[src/rtl/register_file_if.sv]
// Decode/write-back bus of the register file: two read ports (rs, rt) and one write port (rd).
// The master drives addresses and write data; the slave (the register file) returns read data.
`timescale 1ns/1ps
interface register_file_if #(
  parameter int DATA_WIDTH = 32,
  parameter int ADDR_WIDTH = 5
);
  logic [ADDR_WIDTH-1:0] rs_address;
  logic [ADDR_WIDTH-1:0] rt_address;
  logic [ADDR_WIDTH-1:0] rd_address;
  logic [DATA_WIDTH-1:0] rd_value;
  logic                  reg_write;
  logic [DATA_WIDTH-1:0] rs_value;
  logic [DATA_WIDTH-1:0] rt_value;

  modport master (
    output rs_address,
    output rt_address,
    output rd_address,
    output rd_value,
    output reg_write,
    input  rs_value,
    input  rt_value
  );

  modport slave (
    input  rs_address,
    input  rt_address,
    input  rd_address,
    input  rd_value,
    input  reg_write,
    output rs_value,
    output rt_value
  );
endinterface

[src/rtl/register_file.sv]
// 2^ADDR_WIDTH x DATA_WIDTH register file: two combinational write-first read ports, one
// synchronous write port, register 0 hardwired to zero, asynchronous active-low clear.
`timescale 1ns/1ps
module register_file #(
  parameter int DATA_WIDTH = 32,
  parameter int ADDR_WIDTH = 5
) (
  input  logic           clk,
  input  logic           rst_n,
  register_file_if.slave rf
);
  localparam int DEPTH = 1 << ADDR_WIDTH;
  localparam int NUM_READ_PORTS = 2;

  logic [DATA_WIDTH-1:0] regs_q [DEPTH];
  logic [DATA_WIDTH-1:0] regs_d [DEPTH];
  logic                  wr_en;

  // Address 0 never qualifies as a write, so entry 0 stays at its reset value forever.
  assign wr_en = rf.reg_write && (rf.rd_address != '0);

  always_comb begin
    for (int i = 0; i < DEPTH; i++) begin
      regs_d[i] = regs_q[i];
      if (wr_en && (rf.rd_address == ADDR_WIDTH'(i))) begin
        regs_d[i] = rf.rd_value;
      end
    end
  end

  always_ff @(posedge clk or negedge rst_n) begin
    if (!rst_n) begin
      for (int i = 0; i < DEPTH; i++) begin
        regs_q[i] <= '0;
      end
    end else begin
      for (int i = 0; i < DEPTH; i++) begin
        regs_q[i] <= regs_d[i];
      end
    end
  end

  genvar gi;
  generate
    for (gi = 0; gi < NUM_READ_PORTS; gi++) begin : g_read
      logic [ADDR_WIDTH-1:0] addr;
      logic [DATA_WIDTH-1:0] data;

      assign addr = (gi == 0) ? rf.rs_address : rf.rt_address;

      // Outputs are forced to zero while in reset so a pending bypass cannot leak through.
      always_comb begin
        data = '0;
        if (rst_n && (addr != '0)) begin
          if (wr_en && (addr == rf.rd_address)) begin
            data = rf.rd_value;
          end else begin
            data = regs_q[addr];
          end
        end
      end
    end
  endgenerate

  assign rf.rs_value = g_read[0].data;
  assign rf.rt_value = g_read[1].data;

endmodule

[src/flat_wrapper.sv]
// flat-port wrapper written by rule: the top's interface ports become plain ports
module register_file_flat 
#(
  parameter int DATA_WIDTH = 32,
  parameter int ADDR_WIDTH = 5
)
  (clk, rst_n, rf_rs_address, rf_rt_address, rf_rd_address, rf_rd_value, rf_reg_write, rf_rs_value, rf_rt_value);
  register_file_if #(.DATA_WIDTH(DATA_WIDTH), .ADDR_WIDTH(ADDR_WIDTH)) rf_i ();
  input  logic clk;
  input  logic rst_n;
  input wire logic [$bits(rf_i.rs_address)-1:0] rf_rs_address;
  input wire logic [$bits(rf_i.rt_address)-1:0] rf_rt_address;
  input wire logic [$bits(rf_i.rd_address)-1:0] rf_rd_address;
  input wire logic [$bits(rf_i.rd_value)-1:0] rf_rd_value;
  input wire logic [$bits(rf_i.reg_write)-1:0] rf_reg_write;
  output wire logic [$bits(rf_i.rs_value)-1:0] rf_rs_value;
  output wire logic [$bits(rf_i.rt_value)-1:0] rf_rt_value;
  assign rf_i.rs_address = rf_rs_address;
  assign rf_i.rt_address = rf_rt_address;
  assign rf_i.rd_address = rf_rd_address;
  assign rf_i.rd_value = rf_rd_value;
  assign rf_i.reg_write = rf_reg_write;
  assign rf_rs_value = rf_i.rs_value;
  assign rf_rt_value = rf_i.rt_value;
  register_file #(.DATA_WIDTH(DATA_WIDTH), .ADDR_WIDTH(ADDR_WIDTH)) u_core (.clk(clk), .rst_n(rst_n), .rf(rf_i));
endmodule
[config.mk]
export PLATFORM = ihp-sg13g2
export DESIGN_NAME = register_file_flat
export DESIGN_NICKNAME = d
export VERILOG_FILES = /design/src/rtl/register_file_if.sv /design/src/rtl/register_file.sv /design/src/flat_wrapper.sv
export SDC_FILE = /design/constraint.sdc
export NUM_CORES = 2
export LEC_CHECK = 0
export BUFFER_PORTS_ARGS = -buffer_cell sg13g2_buf_1
export CORE_UTILIZATION = 27
export CTS_CLUSTER_DIAMETER = 150
export CTS_CLUSTER_SIZE = 8
export DETAILED_ROUTE_END_ITERATION = 6
export GPL_TIMING_DRIVEN = 1
export PLACE_DENSITY = 0.49
export SETUP_SLACK_MARGIN = 0.1
export SLEW_MARGIN = 20
export SYNTH_ARGS = -nofsm -noshare
export SYNTH_HDL_FRONTEND = slang
export SYNTH_SLANG_ARGS = --single-unit
[constraint.sdc]
create_clock -name clk -period 1.3 [get_ports clk]
set_clock_uncertainty 0.05 [all_clocks]
set_input_delay 0.065 -clock clk [delete_from_list [all_inputs] [get_ports clk]]
set_output_delay 0.065 -clock clk [all_outputs]
set_load 0.01 [all_outputs]
## Word-level counts from Yosys, hierarchy flattened

Index checks and enable logic that the tools add are counted.

| operators by class | value |
|---|---|
| order comparisons | 2 |
| equal/unequal tests | 33 |
| muxes and demuxes | 10 |
| bitwise operators | 2 |
| reductions and logical operators | 41 |

Operators with widths:

| operator | count |
|---|---|
| $bmux W32 S5 | 2 |
| $mux W32 | 8 |
| $eq A5 B5 Y1 const B | 16 |
| $eq A5 B4 Y1 const B | 8 |
| $logic_and A1 B1 Y1 | 37 |
| $eq A5 B3 Y1 const B | 4 |
| $reduce_bool A5 Y1 | 3 |
| $ge A6 B6 Y1 const B | 2 |
| $not A5 Y6 | 2 |
| $eq A5 B2 Y1 const B | 2 |
| $eq A5 B5 Y1 | 2 |
| $eq A5 B1 Y1 const B | 1 |
| $logic_not A5 Y1 | 1 |

| word-level totals | value |
|---|---|
| bits in registers | 1024 |
| bits of input ports | 50 |
| output and inout bits | 64 |
| logic and storage cells | 120 |

## Logic depth before layout (Yosys ltp)

| depth | value |
|---|---|
| depth after elaboration | 6 |
| mapped depth | 10 |
| depth with buffers taken out | 6 |

## Worst setup path after synthesis

Ideal clock, no wire load.

| path | value |
|---|---|
| path type | input-to-output |
| from | input rf_rt_address[0] |
| to | output rf_rt_value[14] |
| arrival time | 1087 ps |
| required time | 1185 ps |
| slack | 98 ps |
| stages on the path | 8 |
| path buffers | 4 |
| cells stage by stage | buf_2 -> buf_8 -> buf_8 -> buf_4 -> mux4_1 -> mux4_1 -> o21ai_1 -> a21oi_1 |

| on the way | value |
|---|---|
| longest elaborated chain between the ends | 6 |
| elaborated cells on any way between the ends | 10 |
| classes of those cells | 1 x eq/ne; 5 x mux; 1 x bitwise; 3 x reduce/logical |

RTL lines:

| item | line | RTL |
|---|---|---|
| from (decl) | flat_wrapper.sv:12 | `input wire logic [$bits(rf_i.rt_address)-1:0] rf_rt_address;` |
| $not A5 Y6 (implied by the code) | register_file.sv:58 | `data = regs_q[addr];` |
| $bmux W32 S5 | register_file.sv:58 |  |
| $mux W32 (implied by the code) (2 in series) | register_file.sv:58 |  |
| $mux W32 | register_file.sv:55 | `if (wr_en && (addr == rf.rd_address)) begin` |
| $mux W32 (*) | register_file.sv:54 | `if (rst_n && (addr != '0)) begin` |
| to (decl) | flat_wrapper.sv:17 | `output wire logic [$bits(rf_i.rt_value)-1:0] rf_rt_value;` |

Every way passes the cells marked *; elsewhere a longest branch is shown, timed or not. The select of a mux whose other input is x is not followed.

## Worst setup path in the final report

| path | value |
|---|---|
| from | register u_core.regs_q[670] (netlist bit) |
| to | output rf_rt_value[30] |

| on the way | value |
|---|---|
| longest elaborated chain between the ends | 5 |

RTL lines:

| item | line | RTL |
|---|---|---|
| from (decl) | register_file.sv:15 | `logic [DATA_WIDTH-1:0] regs_q [DEPTH];` |
| from (signal, indexed assignment) | register_file.sv:38 | `regs_q[i] <= regs_d[i];` |
| $bmux W32 S5 | register_file.sv:58 |  |
| $mux W32 (implied by the code) (2 in series) | register_file.sv:58 |  |
| $mux W32 | register_file.sv:55 |  |
| $mux W32 | register_file.sv:54 |  |

No other way between the ends. The select of a mux whose other input is x is not followed.

==> flow_summary.yaml <==
place:
  gp_routability_congestion: 0.484
  dp_hpwl_um: 219000
  io_buffers: 113
  placed_area_sq_um: 114000
setup_path:
  critPathTopFamily: "compound AO/OA/AOI/OAI gates"
  path_common_cell: "o21ai_1"
  slowest_stage_cell_crit_path: "o21ai_1"
  r2r_setup_slack_ns: 0.64
  data_arrival_time_of_the_worst_path_ns: 1.78
  crit_path_cell_trace: "mux4_1, nor2b_1, nor3_1, buf_2, a21o_1, o21ai_1, o21ai_1, buf_4, buf_8"
  critical_path_peak_fanout: 2
  path_class: "reg -> out"
  startpoint_type: "flip-flop"
  endpoint_kind: "output pin"
  critPathRequiredTime_ns: 1.19
  critPathMaxStageDelay_ns: 0.31
  critical_path_buf_inv_count: 3
pwr:
  ir_worst_vdd_mv: 11.8
  clock_power_share_pct: 31.1
  netSwitchingFraction_pct: 19.3
  power.share.sequential_pct: 53.9
  internal_power_mw: 78.2
  total_power_mw: 97.0
  power.static_leakage_nw: 16500
  switching_power_mw: 18.7
  power.density_nw_per_um2: 770
  pwr-share-comb_pct: 15.0
final_layout:
  fillerInstances: 22663
  largest_register_ffs: 992
  biggest_register: "u_core.regs_q"
  share_of_final_layout_standard_cells_stronger_than_drive_strength_1_pct: 26.2
  final_net_count: 5334
  areaGrowthSynthToFinish_pct: 25.2
  fin_area_sq_um: 126000
  largest_registers: "u_core.regs_q (992)"
timing:
  slew_at_the_pin_with_the_worst_max_slew_slack_ns: 0.468
  final_critical_path_required_period_ns: 1.89
  timing.fmax_ghz: 0.528
  fanout_violations: 1
  normalized_max_slew_margin_pct: 81.3
  final-max-slew-violation-count: 0
  setup_slack_ns: -0.595
  hold_viol: 0
  grt_setup_unrepaired: "true"
  fin_tns_setup_ns: -22.36
  hold_slack_final_ns: 0.0958
  post_route_fraction_of_the_period_consumed_by_the_critical_path_pct: 146
  setup_viol: 64
global_route:
  antenna_found_initial: 3
  maximum_number_of_pins_on_one_net_before_global_route_repair: 17
  globalRoute.totalOverflow: 0
  grt_pass1_wl_um: 395000
  via_count_of_the_first_global_routing_pass: 41696
  grt_util_all_layers_pct: 8.64
drt:
  route.antenna.remaining_nets: 0
  wl_per_cell_um: 54.1
  dr.pass1.iters: 5
  drt-total-wl_um: 286000
  routed-via-count: 38644
  remaining_drc_errors: 0
  viasPerCell: 7.31
  drt_first_iter_violations: 1971
logic_synthesis:
  synth_area_per_cell_sq_um: 25.0
  synth.lib_cells_used.distinct: 34
  yosysWarnings: 1
  post_synth_instance_area_sq_um: 101000
  synthCells: 4022
  ys_seq_area_share_pct: 48.3
  synth_seq_cells: 992
  syn_nets: 4072
floorplan:
  floorplan.core_area_sq_um: 371000
  initial_utilization_pct: 27.1
  dieWidth_um: 645
  dieHeight_um: 645
  nWellTaps: 0
  i_o_pin_cnt: 114
  placement_rows: 161
  die_area_sq_um: 417000
clock_network:
  cts.path.max_buffers: 4
  clk_root_buffer_cell: "buf_16"
  worstSkewPairLatency_ns: 0.42
  clock_tree_from_tritoncts: "done"
  cts_inserted_buffers: 173
  clock_sinks: 992
  clk_pin_slew_ns: 0.03
  cts.htree.levels: 5
run:
  reported_max_cap_violation_count: 0
outcome:
  violations: "max-fanout violations, negative setup slack"
  run_status: "complete, but fails checks"
min_path:
  holdCritPathClass: "in -> reg"
[area by class of cell]
| type | count | area, sq um | share of cell area, % |
|---|---|---|---|
| diodes | 1 | 5.44 | 0.00432 |
| clock buffers | 177 | 8030 | 6.38 |
| inverters | 16 | 87.1 | 0.0692 |
| multi-input cells | 2510 | 46500 | 36.9 |
| flip-flops and latches | 992 | 49100 | 39.0 |
| repair buffers | 1591 | 22200 | 17.6 |
[synth_stat cells, drive strengths merged]
library cell | instances | area (sq um)
nor2 | 114 | 835
nand3 | 39 | 354
nand4 | 8 | 87.1
nor4 | 3 | 43.5
or3 | 2 | 25.4
or4 | 1 | 14.5
a21oi | 79 | 717
xor2 | 4 | 58.1
inv | 16 | 87.1
and3 | 9 | 114
nor2b | 36 | 330
mux4 | 411 | 15700
mux2 | 1222 | 22200
nor3 | 17 | 154
xnor2 | 6 | 87.1
nand2b | 92 | 840
nand2 | 100 | 755
or2 | 10 | 90.7
a221oi | 54 | 784
a22oi | 102 | 1110
a21o | 9 | 114
buf | 504 | 5840
dfrbpq | 992 | 48600
and2 | 9 | 81.6
o21ai | 183 | 1660
[worst reg2reg max path, stage delays in order (launching register included)]
cell and delay, ns:
dfrbpq_1 0.18, buf_1 0.07, buf_1 0.07, buf_1 0.07
mux2_1 0.11
[through the flow]
| step | worst slack, ns | std cells | utilization [%] |
|---|---|---|---|
| after global placement | -0.749 | 4944 | 30.8 |
| after CTS | -0.773 | 5239 | 33.6 |
| after detailed placement | -0.743 | 4946 | 30.8 |
| after floorplan | 0.120 | 4022 | - |
| after global routing | -0.857 | 5287 | 33.9 |
| final | -0.595 | 5287 | 33.9 |
[cell families (layout without fill, tap and decap cells)]
| group | count (synthesis) | count (layout) | share of synthesized area (%) |
|---|---|---|---|
| mux | 1633 | 1633 | 37.6 |
| flops | 992 | 992 | 48.3 |
| buf+inv | 520 | 1784 | 5.89 |
| simple gates | 440 | 440 | 3.70 |
| compound gates | 427 | 427 | 4.36 |
| xor+xnor | 10 | 10 | 0.144 |
| other cells | 0 | 1 | 0 |
[layout by cell type, fill, tap and decap left out, types with 6 or more instances in the layout]
cell,count
nand2_1,79
buf_1,739
buf_2,287
mux2_1,1212
dlygate4sd3_1,31
mux4_1,411
nor2b_1,30
nand2b_1,88
nand3_1,39
nor2_1,81
buf_8,307
nor2_2,33
a22oi_1,102
nor3_1,14
nand2_2,21
nor2b_2,6
nand4_1,8
buf_4,123
and2_1,9
a21o_1,6
dfrbpq_2,273
a21oi_2,31
dfrbpq_1,719
buf_16,281
xnor2_1,6
o21ai_1,183
a221oi_1,54
and3_1,8
a21oi_1,48
or2_1,10
inv_1,16
mux2_2,10
[what timing repair did]
item                                    in CTS  in global routing
setup buffers                               85                 47
hold buffers                                31                  0
resized for setup                          423                146
endpoints found under the setup margin      99                110
pin swaps                                  205                136
hold endpoints to repair                   373                  0
[worst paths after layout]
kind                                                        to                           start  cells after the start
worst max-delay path                           rf_rt_value[30]  u_core.regs_q[670]$_DFFE_PN0P_                      9
max in group asynchronous       u_core.regs_q[190]$_DFFE_PN0P_                           rst_n                      7
worst min-delay path            u_core.regs_q[538]$_DFFE_PN0P_                 rf_rd_value[26]                      3
worst min register to register  u_core.regs_q[791]$_DFFE_PN0P_  u_core.regs_q[791]$_DFFE_PN0P_                      1
min in group asynchronous       u_core.regs_q[789]$_DFFE_PN0P_                           rst_n                      4
worst max register to register  u_core.regs_q[796]$_DFFE_PN0P_  u_core.regs_q[796]$_DFFE_PN0P_                      4
[power groups by stage]
stage          clock network (mW)  registers, mW  logic (mW)
2_1_floorplan                   0           51.2        9.26
3_3_place_gp                    0           52.1        13.6
3_5_place_dp                    0           52.1        13.6
4_1_cts                      30.2           52.1        14.3
5_1_grt                      31.4           52.7        15.6
6_report                     30.2           52.2        14.6
[metal layers]
metal	routed length [um]	global-route usage (%)
Metal5	16	0
Metal4	5730	0.192
Metal3	140000	15.4
Metal2	140000	19.2
Power figures use the tool's default switching activity.
